===== src/rtl/ext_frame_display_reader.sv =====
// Reads the QCIF 4:2:0 frame (Y, then Cb, then Cr) out of the external frame RAM as a byte stream with line and frame markers.
// Building with DISPLAY_CHECKSUM_EN adds a wrap-around byte-sum checksum of the emitted frame.
module ext_frame_display_reader #(
  parameter int ADDR_W       = 14,
  parameter int FRAME_WORDS  = 9504,
  parameter int CB_BASE      = 6336,
  parameter int CR_BASE      = 7920,
  parameter int Y_LINE_WORDS = 44,
  parameter int C_LINE_WORDS = 22,
  parameter int FIFO_DEPTH   = 4
) (
  input  logic              clk,
  input  logic              reset,
  input  logic              start,
  output logic              busy,
  output logic              done,
  output logic              ext_frame_RAM0_cs_n,
  output logic              ext_frame_RAM0_wr,
  output logic [ADDR_W-1:0] ext_frame_RAM0_addr,
  input  logic [31:0]       ext_frame_RAM0_data,
  output logic              pix_valid,
  input  logic              pix_ready,
  output logic [7:0]        pix_data,
  output logic [1:0]        pix_plane,
  output logic              pix_sol,
  output logic              pix_eof,
  output logic [31:0]       checksum
);

  localparam int PTR_W = (FIFO_DEPTH > 1) ? $clog2(FIFO_DEPTH) : 1;
  localparam int CNT_W = PTR_W + 1;
  localparam int COL_W = $clog2(Y_LINE_WORDS + 1);
  localparam logic [ADDR_W-1:0] LAST_WORD = ADDR_W'(FRAME_WORDS - 1);

  typedef enum logic [1:0] {IDLE, FETCH, DRAIN, FINISH} state_t;

  state_t            state_q, state_d;
  logic [ADDR_W-1:0] addr_q, addr_d;
  logic              in_flight_q, in_flight_d;
  logic [31:0]       mem_q [FIFO_DEPTH];
  logic [31:0]       mem_d [FIFO_DEPTH];
  logic [PTR_W-1:0]  wr_ptr_q, wr_ptr_d;
  logic [PTR_W-1:0]  rd_ptr_q, rd_ptr_d;
  logic [CNT_W-1:0]  count_q, count_d;
  logic [1:0]        byte_idx_q, byte_idx_d;
  logic [ADDR_W-1:0] head_idx_q, head_idx_d;
  logic [COL_W-1:0]  col_q, col_d;

  logic [CNT_W-1:0]  occupancy;
  logic              issue;
  logic              push;
  logic              pop;
  logic              hs;
  logic [31:0]       head_word;
  logic [ADDR_W-1:0] next_head;
  logic              line_last;

  // Reads in flight count against the FIFO so a full buffer can never be overrun.
  assign occupancy = count_q + CNT_W'(in_flight_q);
  assign issue     = (state_q == FETCH) && (occupancy < CNT_W'(FIFO_DEPTH));
  assign push      = in_flight_q;
  assign hs        = pix_valid && pix_ready;
  assign pop       = hs && (byte_idx_q == 2'd3);
  assign head_word = mem_q[rd_ptr_q];
  assign next_head = head_idx_q + ADDR_W'(1);

  assign busy                = (state_q != IDLE);
  assign done                = (state_q == FINISH);
  assign ext_frame_RAM0_cs_n = ~issue;
  assign ext_frame_RAM0_wr   = 1'b0;
  assign ext_frame_RAM0_addr = addr_q;

  assign pix_valid = (count_q != '0);
  assign pix_data  = pix_valid ? head_word[{byte_idx_q, 3'b000} +: 8] : 8'd0;
  assign pix_sol   = pix_valid && (byte_idx_q == 2'd0) && (col_q == '0);
  assign pix_eof   = pix_valid && (byte_idx_q == 2'd3) && (head_idx_q == LAST_WORD);

  always_comb begin
    pix_plane = 2'd2;
    if (head_idx_q < ADDR_W'(CB_BASE)) begin
      pix_plane = 2'd0;
    end else if (head_idx_q < ADDR_W'(CR_BASE)) begin
      pix_plane = 2'd1;
    end
  end

  assign line_last = (pix_plane == 2'd0) ? (col_q == COL_W'(Y_LINE_WORDS - 1))
                                         : (col_q == COL_W'(C_LINE_WORDS - 1));

  always_comb begin
    state_d     = state_q;
    addr_d      = addr_q;
    in_flight_d = issue;
    mem_d       = mem_q;
    wr_ptr_d    = wr_ptr_q;
    rd_ptr_d    = rd_ptr_q;
    count_d     = count_q + CNT_W'(push) - CNT_W'(pop);
    byte_idx_d  = byte_idx_q;
    head_idx_d  = head_idx_q;
    col_d       = col_q;

    case (state_q)
      IDLE: begin
        if (start) begin
          state_d    = FETCH;
          addr_d     = '0;
          byte_idx_d = '0;
          head_idx_d = '0;
          col_d      = '0;
        end
      end
      FETCH:   if (issue && (addr_q == LAST_WORD)) state_d = DRAIN;
      DRAIN:   if (hs && pix_eof) state_d = FINISH;
      FINISH:  state_d = IDLE;
      default: state_d = IDLE;
    endcase

    if (issue) begin
      addr_d = (addr_q == LAST_WORD) ? '0 : addr_q + ADDR_W'(1);
    end

    if (push) begin
      mem_d[wr_ptr_q] = ext_frame_RAM0_data;
      wr_ptr_d        = wr_ptr_q + PTR_W'(1);
    end

    if (hs) begin
      byte_idx_d = byte_idx_q + 2'd1;
    end

    // Line column restarts at each plane base as well as at each line end.
    if (pop) begin
      rd_ptr_d   = rd_ptr_q + PTR_W'(1);
      head_idx_d = next_head;
      if ((next_head == ADDR_W'(CB_BASE)) || (next_head == ADDR_W'(CR_BASE)) || line_last) begin
        col_d = '0;
      end else begin
        col_d = col_q + COL_W'(1);
      end
    end
  end

  always_ff @(posedge clk) begin
    if (reset) begin
      state_q     <= IDLE;
      addr_q      <= '0;
      in_flight_q <= 1'b0;
      wr_ptr_q    <= '0;
      rd_ptr_q    <= '0;
      count_q     <= '0;
      byte_idx_q  <= '0;
      head_idx_q  <= '0;
      col_q       <= '0;
    end else begin
      state_q     <= state_d;
      addr_q      <= addr_d;
      in_flight_q <= in_flight_d;
      wr_ptr_q    <= wr_ptr_d;
      rd_ptr_q    <= rd_ptr_d;
      count_q     <= count_d;
      byte_idx_q  <= byte_idx_d;
      head_idx_q  <= head_idx_d;
      col_q       <= col_d;
    end
  end

  always_ff @(posedge clk) begin
    mem_q <= mem_d;
  end

`ifdef DISPLAY_CHECKSUM_EN
  logic [31:0] checksum_q, checksum_d;

  always_comb begin
    checksum_d = checksum_q;
    if ((state_q == IDLE) && start) begin
      checksum_d = '0;
    end else if (hs) begin
      checksum_d = checksum_q + {24'd0, pix_data};
    end
  end

  always_ff @(posedge clk) begin
    if (reset) begin
      checksum_q <= '0;
    end else begin
      checksum_q <= checksum_d;
    end
  end

  assign checksum = checksum_q;
`else
  assign checksum = 32'd0;
`endif

endmodule


===== config.mk =====
export PLATFORM = asap7
export DESIGN_NAME = ext_frame_display_reader
export DESIGN_NICKNAME = d
export VERILOG_FILES = /design/src/rtl/ext_frame_display_reader.sv
export SDC_FILE = /design/constraint.sdc
export NUM_CORES = 1
export LEC_CHECK = 0
export ABC_CLOCK_PERIOD_IN_PS = 370
export BUFFER_PORTS_ARGS = -buffer_cell BUFx2_ASAP7_75t_R
export CAP_MARGIN = 10
export CORE_ASPECT_RATIO = 1.4
export CORE_MARGIN = 2.5
export CORE_UTILIZATION = 35
export CORNER = TC
export DETAILED_ROUTE_END_ITERATION = 8
export SLEW_MARGIN = 10
export SYNTH_ARGS = -nofsm -noshare
export SYNTH_HDL_FRONTEND = slang
export SYNTH_SLANG_ARGS = --single-unit

===== constraint.sdc =====
# times in ps, capacitances in fF
create_clock -name clk -period 370 [get_ports clk]
set_clock_uncertainty 15 [all_clocks]
set_input_delay 37 -clock clk [delete_from_list [all_inputs] [get_ports clk]]
set_output_delay 37 -clock clk [all_outputs]
set_load 2 [all_outputs]

; Word level (Yosys, flattened, before mapping)
; Cells that the tools add are included.
[totals]
regBits = 174
inputBits = 36
output_inout_bits = 63
elab_cells = 98
[op_classes]
add_sub_neg = 8
magnitude_cmp = 6
eq_ne = 13
shift = 1
n_mux = 26
bitwise_logic = 3
n_reduce_logical = 28
[ops]
columns = operator, count
row1 = $bwmux W128, 1
row2 = $mux W32, 3
row3 = $mux W14, 5
row4 = $bmux W32 S2, 1
row5 = $demux W32 S2, 1
row6 = $shiftx A32 B6 Y8, 1
row7 = $add A14 B1 Y14 const B, 2
row8 = $eq A14 B13 Y1 const B, 2
row9 = $eq A14 B14 Y1 const B, 2
row10 = $lt A14 B13 Y1 const B, 2
row11 = $mux W6, 4
row12 = $mux W2, 8
row13 = $reduce_bool A2 Y1, 7
row14 = $logic_and A1 B1 Y1, 10
row15 = $mux W8, 1
row16 = $pmux W2 S4, 1
row17 = $add A2 B1 Y2 const B, 3
row18 = $add A6 B1 Y6 const B, 1
row19 = $eq A2 B2 Y1 const B, 3
row20 = $eq A6 B5 Y1 const B, 1
row21 = $eq A6 B6 Y1 const B, 1
row22 = $ge A3 B3 Y1 const B, 2
row23 = $logic_not A2 Y1, 3
row24 = $logic_not A6 Y1, 1
row25 = other kinds (14), 19

; Longest topological paths before layout
; Gate-level depths: netlist of run 1.
[depth]
word_depth = 8
ltp_mapped = 9
depth_no_buf = 7

; Worst setup path before layout of run 1
; No wires, ideal clock.
[synth_timing]
path_type = register to register
start = register head_idx_q[0]
end = register col_q[2]
setup_time_ps = 5.7
t_arrival_ps = 316.3
slack_ps = 33.1
path_stages_with_launch = 9
path_buffers = 2
period_less_slack_ps = 336.9
cell_sequence = DFFHQNx1 > BUFx6f > OR4x1 > BUFx6f > OR5x1 > OR4x1 > AO211x2 > OA211x2 > OA21x2
[synth_via]
elab_chain_cells = 8
word_cells_on_any_way = 13
cone_classes = 1 x add/sub / 2 x order compare / 2 x eq/ne / 5 x mux / 3 x reduce/logical
[synth_lines]
columns = element, line_no
row1 = "start, declared", 46  ; logic [ADDR_W-1:0] head_idx_q, head_idx_d;
row2 = "start signal, assigned", 162  ; head_idx_q <= head_idx_d;
row3 = $lt A14 B13 Y1, 82  ; end else if (head_idx_q < ADDR_W'(CR_BASE)) begin
row4 = $mux W2, 82
row5 = $mux W2, 80  ; if (head_idx_q < ADDR_W'(CB_BASE)) begin
row6 = $logic_not A2 Y1, 87  ; assign line_last = (pix_plane == 2'd0) ? (col_q == COL_W'(Y_LINE_WORDS - 1))
row7 = $mux W1, 87
row8 = $logic_or A1 B1 Y1 (*), 135  ; if ((next_head == ADDR_W'(CB_BASE)) || (next_head == ADDR_W'(CR_BASE)) || line_last) begin
row9 = $mux W6 (*), 135
row10 = $mux W6 (*), 132  ; if (pop) begin
row11 = "end signal, assigned", 163  ; col_q <= col_d;
row12 = "end, declared", 47  ; logic [COL_W-1:0] col_q, col_d;
; Mark *: on every way between the ends. The rest lies on a longest branch, timed or not.
; A chain may end at the register's enable or synchronous reset.

; Final worst setup path of run 1
[layout_timing]
start = register rd_ptr_q[0]
end = output port pix_data[1]
[layout_via]
elab_chain_cells = 6
[layout_lines]
columns = element, line_no
row1 = "start, declared", 43  ; logic [PTR_W-1:0] rd_ptr_q, rd_ptr_d;
row2 = "start signal, assigned", 159  ; rd_ptr_q <= rd_ptr_d;
row3 = $not A2 Y3 (not written as such), 64  ; assign head_word = mem_q[rd_ptr_q];
row4 = $bmux W32 S2, 64
row5 = $mux W32 (not written as such) (2 in a row), 64
row6 = $shiftx A32 B6 Y8, 74  ; assign pix_data = pix_valid ? head_word[{byte_idx_q, 3'b000} +: 8] : 8'd0;
row7 = $mux W8, 74
row8 = "end, declared", 23  ; output logic [7:0] pix_data,
; Every way passes these cells. The select of a mux whose other input is x is not followed.

==> metrics.cfg, run 1 <==
[grt]
grt_pass1_wl_um=4360
grt_pass1_vias=8440
grtUsageTotal_pct=5.67
grt-ovfl-total=0
grt_start_max_net_pins=65

[timing]
setup_viol=8
rsz0062_at_grt=yes
post-route-period-util_pct=113
fin_tns_setup_ps=-313
hold_viol=0
drv_slew=0
worstMarginPinSlew_ps=172
setup_slack_ps=-46.5
relSlewSlack_pct=46.4
period_needed_ps=417
hold_slack_ps=1.33
max_freq_mhz=2400

[run_status]
violations=negative setup slack
outcome=finished, violations left

[routing]
wl_um=2850
drc_errors=0
initialDrtViolationCount=229
vias_per_cell=6.56
num_vias=9204
drtPass1Iterations=4
wl_per_cell_um=2.03
ant_nets=0

[clock_network]
cts.htree.levels=4
clk_latency_ps=79
ctsLongestPathBuffers=2
clock-sinks=174
cts_buffers=17
cts_tree=built
cts_root_buf=BUFx8
clk_pin_slew_ps=14

[setup_path]
critical_path_required_ps=318
worstSetupPathType=reg2out
cp-end-kind=primary output
crit_path_start_kind=register
critPathArrivalTime_ps=365
critPathMaxFanout=41

[floorplanning]
die_w_um=21.2
coreArea_um2=362
start_util_pct=35.5
ioPinCount=99
die_h_um=27.7
die_area_um2=586
std_cell_rows=83

[cells_and_area]
area_growth_pct=19.1
nets=1262
multi_input_area_um2=65.0
final_layout_size_suffix_gt1_share_pct=30.2
final_core_utilization_pct=42.3
regArea_um2=50.8
antennaDiodeCount=0
fillCellCount=1853
finalInstanceArea_um2=153

[yosys]
synthTopCellsByArea=DFFHQNx1 (39%), AO21x1 (10%), NOR2x1 (9.6%)
ys_types=29
yosysSeqAreaShare_pct=39.5
synthCells=1075
synth_area_um2=128
ys_warn_count=1
netlist.area_leader.share_pct=39.5
avgSynthCellArea_um2=0.120
ys_seq_elements=174
synth_top_cell_by_area=DFFHQNx1

[place]
placed_area_um2=135
dp_hpwl_um=1880
place.gp.congestion=0.514
portBuffers=65

[hold_path]
hp-class=in2reg

[pwr]
ir_drop_mv=4.82
cellPowerDensity_nw_per_um2=11500
p_leak_nw=151

[job]
cap_viol_max_count=0

## placed cells by master (no fill, tap or decap), drive strengths merged, types with 11 or more instances in the layout
cell type	netlist	final
AND2	16	16
AND3	44	44
AO21	154	154
AOI21	19	19
BUF	107	229
DFFHQN	174	174
INV	110	115
NAND2	85	85
NOR2	141	141
OA21	25	25
OA211	73	73
OAI21	11	11
OR3	62	62
OR4	12	12
TIELO	1	33
## routing by layer
| metal | wire (um) | track usage (%) | vias to the layer above |
|---|---|---|---|
| M7 | 0 | 0 | - |
| M6 | 0 | 0 | 0 |
| M5 | 73 | 1.64 | 0 |
| M4 | 216 | 1.95 | 56 |
| M3 | 1400 | 11.6 | 361 |
| M2 | 1160 | 12.3 | 4963 |
| M1 | - | - | 3824 |
## cell usage after synthesis
library cell,number
DFFHQNx1,174
AO21x1,154
NOR2x1,141
INVx1,110
BUFx2,104
NAND2x1,85
OA211x2,73
OR3x1,62
AND3x1,44
OA21x2,25
AOI21x1,19
AND2x2,16
OR4x1,12
OAI21x1,11
AND4x1,9
OR2x2,9
XNOR2x2,7
AND5x1,4
OR5x1,3
AO211x2,2
BUFx6f,2
NAND3x1,2
AO221x1,1
AOI211x1,1
BUFx3,1
NOR3x1,1
OAI22x1,1
TIELOx1,1
XOR2x2,1
## final cells by class
type | instances | share of cell area [%]
Tap cell | 166 | 3.16
Sequential cell | 174 | 33.2
Clock inverter | 9 | 1.22
Clock buffer | 22 | 4.35
Inverter | 110 | 3.16
Timing Repair Buffer | 207 | 11.5
Multi-Input combinational cell | 683 | 42.5
Tie cell | 33 | 0.943
## power breakdown
part | total [mW] | switching, mW | internal (mW)
sequential | 0.765 | 0.0619 | 0.703
combinational | 0.341 | 0.132 | 0.209
clock | 0.659 | 0.257 | 0.402
## final timing paths
kind | startpoint | end | slack, ps | cells past startpoint
setup / recovery | rd_ptr_q[0] | pix_data[1] | -47 | 6
hold / removal | ext_frame_RAM0_data[6] | mem_q[70] | 1 | 4
setup reg to reg | head_idx_q[2] | col_q[2] | 24 | 6
hold reg to reg | ext_frame_RAM0_addr[13] | ext_frame_RAM0_addr[13] | 55 | 2
## flip-flops by register name, indices dropped and copies added, names as in the netlist
| signal | cells |
|---|---|
| wr_ptr_q | 2 |
| state_q | 2 |
| rd_ptr_q | 2 |
| in_flight_q | 1 |
| count_q | 3 |
| head_idx_q | 14 |
| ext_frame_RAM0_addr | 14 |
| mem_q | 128 |
| byte_idx_q | 2 |
| col_q | 6 |
## stage by stage
step                power (mW)  worst slack (ps)  cells
global placement          1.09              27.1   1263
floorplan                 1.06              33.1   1107
global route              1.81             -49.8   1404
finish                    1.76             -46.5   1404
CTS                       1.77             -39.0   1387
detailed placement        1.09              26.9   1263
## repair_timing
| item | CTS | global route |
|---|---|---|
| endpoints found under the setup margin | 10 | 10 |
| setup buffers | 2 | 8 |
| hold buffers | 91 | 4 |
| endpoints found under the hold margin | 132 | 10 |
| gates resized for setup | 6 | 24 |
| pin swaps | 0 | 7 |
| gates cloned | 0 | 5 |
## worst max-delay path: stages (launching register included)
cell	delay [ps]
DFFHQNx3	82
BUFx12f	31
OA211x2	48
OR3x1	33
AND3x1	21
OA21x2	26
BUFx2	23
## kinds of logic after synthesis
kind of cell,count (synthesis),synth area share (%)
AOI/OAI and AO/OA,287,22.5
xor gates and xnor gates,8,0.999
buffers and inverters,217,9.94
DFF,174,39.5
other,1,0.0340
and+or+nand+nor,388,27.0
Note: power is estimated with default switching activity, not from simulation.
==> inputs of run 2 (changes only) <==
--- a/config.mk
+++ b/config.mk
@@ -10,9 +10,10 @@
 export CAP_MARGIN = 10
 export CORE_ASPECT_RATIO = 1.4
 export CORE_MARGIN = 2.5
-export CORE_UTILIZATION = 35
+export CORE_UTILIZATION = 45
 export CORNER = TC
 export DETAILED_ROUTE_END_ITERATION = 8
+export PLACE_DENSITY = 0.65
 export SLEW_MARGIN = 10
 export SYNTH_ARGS = -nofsm -noshare
 export SYNTH_HDL_FRONTEND = slang
==> metrics.cfg, run 2 (synthesis results as in run 1) <==
[timing]
post-route-period-util_pct=111
hold_viol=0
max_freq_mhz=2440
fin_tns_setup_ps=-291
setup_viol=8
period_needed_ps=409
drv_slew=0
relSlewSlack_pct=39.6
rsz0062_at_grt=yes
worstMarginPinSlew_ps=193
setup_slack_ps=-39.2

[cells_and_area]
final_layout_size_suffix_gt1_share_pct=33.0
layout_commonest_cell=BUFx2
largest-register=mem_q
area_growth_pct=20.0
nets=1309
layout_common_cells=BUFx2 (196), DFFHQNx1 (172), AO21x1 (154), NOR2x1 (141), INVx1 (109)
finalInstanceArea_um2=154
antennaDiodeCount=0
largest_reg_flops=128
fillCellCount=1570

[floorplanning]
std_cell_rows=73
die_area_um2=482
start_util_pct=45.9
coreArea_um2=280
die_w_um=19.3
ioPinCount=99
die_h_um=25.0

[setup_path]
crit_path_frequent_cell=BUFx6f
cp_top_family=buffers and inverters
worst_path_max_delay_cell=DFFHQNx3
cpPeakStageDelay_ps=77
cp-end-kind=primary output
crit_path_start_kind=register
crit_chain=BUFx6f > BUFx6f > OA211x2 > OR3x1 > AND3x1 > OA21x2 > BUFx2
critical_path_required_ps=318
critPathArrivalTime_ps=357
crit_buf_inv=3
worstSetupPathType=reg2out
critPathMaxFanout=18

[pwr]
seq_power_share_pct=46.2
ir_drop_mv=5.02
cellPowerDensity_nw_per_um2=10700
switchingPower_mw=0.420
p_clk_share_pct=32.2
p_sw_share_pct=25.5
power_frac_comb_pct=21.6
p_int_mw=1.23
p_leak_nw=156

[routing]
top_layer_used=M5
num_vias=9451
drc_errors=0
vias_per_cell=6.60
initialDrtViolationCount=205
wl_per_cell_um=1.97
m2Wirelength_um=1140
wl_m3_um=1360
wl_um=2830
ant_nets=0
drtPass1Iterations=4
wl_m4_um=260

[grt]
grtUsageTotal_pct=7.04
grt_pass1_wl_um=4410
grt_start_max_net_pins=65
grt_pass1_vias=8702
grt-ovfl-total=0

[place]
pre_cts_ws_ps=29.6
placed_area_um2=134
dp_hpwl_um=1770
portBuffers=65
place.gp.congestion=0.547

[clock_network]
ctsLongestPathBuffers=2
clk_latency_ps=86
clock-sinks=174
cts_root_buf=BUFx4
cts.htree.levels=4
cts_tree=built
cts_buffers=17
clk_pin_slew_ps=17

[job]
cap_viol_max_count=0

[run_status]
outcome=finished, violations left
violations=negative setup slack

[hold_path]
hp-class=in2reg

==> run 2: worst min-delay path, delay by kind of cell <==
| family | cells | cell delay [ps] |
|---|---|---|
| and+or+nand+nor | 1 | 20 |
| buffers and inverters | 2 | 36 |
| AOI/OAI and AO/OA | 1 | 24 |
==> run 2: timing repair <==
action,in CTS,in global routing
setup endpoints to repair,9,10
gates resized for setup,38,7
setup buffers,3,9
cloned,10,0
pin swaps,4,3
endpoints found under the hold margin,147,0
hold buffers,133,0
==> run 2: power groups by stage <==
stage / clock, mW / combinational [mW] / sequential [mW]
after global routing: 0.553 / 0.375 / 0.766
after CTS: 0.536 / 0.351 / 0.763
after detailed placement: 0 / 0.308 / 0.782
after global placement: 0 / 0.307 / 0.782
after floorplan: 0 / 0.278 / 0.778
final: 0.531 / 0.356 / 0.762
==> run 2: layout make-up <==
| class | count | area [um2] | area share, % |
|---|---|---|---|
| flip-flops and latches | 174 | 50.8 | 32.9 |
| inverters | 110 | 4.83 | 3.13 |
| repair buffers | 254 | 21.7 | 14.1 |
| multi-input cells | 683 | 65.1 | 42.2 |
| clock inverters | 7 | 0.700 | 0.454 |
| tie cells | 33 | 1.44 | 0.936 |
| well taps | 146 | 4.26 | 2.76 |
| clock buffers | 25 | 5.31 | 3.44 |
==> run 2: final timing paths <==
kind / slack (ps) / depth (start not counted) / endpoint / from
max: -39 / 7 / pix_data[5] / rd_ptr_q[0]
min: 4 / 4 / byte_idx_q[0] / pix_ready
max reg2reg: 26 / 6 / col_q[2] / head_idx_q[2]
min reg2reg: 55 / 2 / ext_frame_RAM0_addr[13] / ext_frame_RAM0_addr[13]
==> run 2: stage by stage <==
step	util, %	hold WS, ps	power, mW	instances
detailed placement	48.0	52.1	1.09	1245
floorplan	-	30.2	1.06	1107
CTS	54.7	1.56	1.65	1423
global placement	48.0	52.0	1.09	1245
global route	55.1	0.968	1.69	1432
finish	55.1	4.26	1.65	1432
==> run 2: layer usage <==
metal | up-vias | track usage (%)
M3 | 402 | 14.3
M2 | 5081 | 15.8
M5 | 0 | 1.50
M6 | 0 | 0
M4 | 49 | 2.54
M1 | 3919 | -
M7 | - | 0
==> inputs of run 3 (changes only) <==
--- a/config.mk
+++ b/config.mk
@@ -5,6 +5,7 @@
 export SDC_FILE = /design/constraint.sdc
 export NUM_CORES = 1
 export LEC_CHECK = 0
+export ABC_AREA = 0
 export ABC_CLOCK_PERIOD_IN_PS = 370
 export BUFFER_PORTS_ARGS = -buffer_cell BUFx2_ASAP7_75t_R
 export CAP_MARGIN = 10
@@ -12,6 +13,7 @@
 export CORE_MARGIN = 2.5
 export CORE_UTILIZATION = 45
 export CORNER = TC
+export CTS_BUF_LIST = BUFx16f_ASAP7_75t_R
 export DETAILED_ROUTE_END_ITERATION = 8
 export PLACE_DENSITY = 0.65
 export SLEW_MARGIN = 10
==> metrics.cfg, run 3 (synthesis results as in run 1) <==
[timing]
period_needed_ps=382
post-route-period-util_pct=103
max_freq_mhz=2620
setup_viol=8
rsz0062_at_grt=yes
relSlewSlack_pct=42.5
drv_slew=0
setup_slack_ps=-12.3
worstMarginPinSlew_ps=184
hold_slack_ps=1.69
hold_viol=0

[place]
place.gp.congestion=0.547
portBuffers=65
pre_cts_ws_ps=29.6
placed_area_um2=134
dp_hpwl_um=1770

[grt]
grt-ovfl-total=0
grt_start_max_net_pins=65
grt_pass1_wl_um=4260
grtUsageTotal_pct=6.88
grt_pass1_vias=8162

[routing]
ant_nets=0
wl_per_cell_um=2.07
num_vias=9092
initialDrtViolationCount=151
drc_errors=0
drtPass1Iterations=4
vias_per_cell=6.82
wl_um=2760

[floorplanning]
ioPinCount=99
die_area_um2=482
start_util_pct=45.9
die_h_um=25.0
die_w_um=19.3
coreArea_um2=280
std_cell_rows=73

[clock_network]
cts_buffers=17
clk_latency_ps=61
clock-sinks=174
ctsLongestPathBuffers=2
cts_root_buf=BUFx16f
cts_tree=built
clk_pin_slew_ps=14
cts.htree.levels=4

[hold_path]
min_from=ext_frame_RAM0_data[23]
hold_depth=3
hp-class=in2reg
holdPathEnd=mem_q[23]

[setup_path]
critPathMaxFanout=18
r2r_end=col_q[2]
crit_path_start_kind=register
cp-end-kind=primary output
reg2reg_from=head_idx_q[2]
r2r_setup_slack_ps=19
critPathArrivalTime_ps=330
r2r_cells=6
critical_path_required_ps=318
crit_start=rd_ptr_q[0]
worstSetupPathType=reg2out

[cells_and_area]
antennaDiodeCount=0
layout_common_cells=DFFHQNx1 (172), AO21x1 (154), NOR2x1 (141), INVx1 (110), BUFx2 (106)
final_layout_size_suffix_gt1_share_pct=27.2
largest-register=mem_q
area_growth_pct=15.1
layout_commonest_cell=DFFHQNx1
nets=1211
finalInstanceArea_um2=148
largest_reg_flops=128

[job]
cap_viol_max_count=0

[run_status]
violations=negative setup slack
outcome=finished, violations left

[pwr]
p_leak_nw=149
ir_drop_mv=5.45
cellPowerDensity_nw_per_um2=11600

run 3: cell count changes in the layout (fill, tap and decap cells not counted), sizes merged:
cell	before	now
BUF	279	176
INV	117	122
run 3: how the worst max path moves through the flow:
stage | to | slack, ps | depth (start not counted)
global route | pix_data[5] | -24 | 7
CTS | pix_data[7] | -13 | 7
floorplan | col_q[2] | 33 | 8
finish | pix_data[5] | -12 | 7
detailed placement | col_q[2] | 30 | 6
global placement | col_q[2] | 30 | 6
run 3: critical path, cell delays in order (launching register included):
cell,delay (ps)
DFFHQNx3,75
BUFx6f,31
BUFx6f,28
OA211x2,34
OR3x1,29
AND3x1,20
OA21x2,26
BUFx2,22
run 3: per-stage QoR:
step	total power [mW]	std cells	utilization (%)	setup TNS, ps
after global routing	1.76	1334	52.8	-166
final	1.71	1334	52.8	-79.1
after floorplan	1.06	1107	-	0
after global placement	1.09	1245	48.0	0
after detailed placement	1.09	1245	48.0	0
after CTS	1.72	1332	52.8	-98.0
run 3: cell type report:
class,instances,area (um2)
Tap cell,146,4.26
Tie cell,33,1.44
Timing Repair Buffer,156,14.3
Sequential cell,174,50.8
Clock inverter,12,0.977
Clock buffer,20,6.42
Fill cell,1511,132
Inverter,110,4.83
Multi-Input combinational cell,683,64.9
run 3: routing by layer:
layer / global-route usage, % / wire length [um] / up-vias
M1: - / - / 3723
M2: 15.7 / 1140 / 4918
M3: 13.6 / 1310 / 397
M4: 2.41 / 253 / 54
M5: 1.68 / 61 / 0
M6: 0 / 0 / 0
M7: 0 / 0 / -
run 3: what timing repair did:
item,4_1_cts,5_1_grt
setup buffers,3,2
endpoints found under the setup margin,8,9
gates resized for setup,34,2
endpoints found under the hold margin,129,0
gates cloned,10,0
hold buffers,42,0
pin swaps,5,0
run 3: where the power goes:
| part | leakage [nW] | internal (mW) | switching (mW) |
|---|---|---|---|
| logic | 99.0 | 0.191 | 0.126 |
| clock network | 11.3 | 0.383 | 0.247 |
| registers | 38.8 | 0.705 | 0.0619 |
| total | 149 | 1.28 | 0.435 |
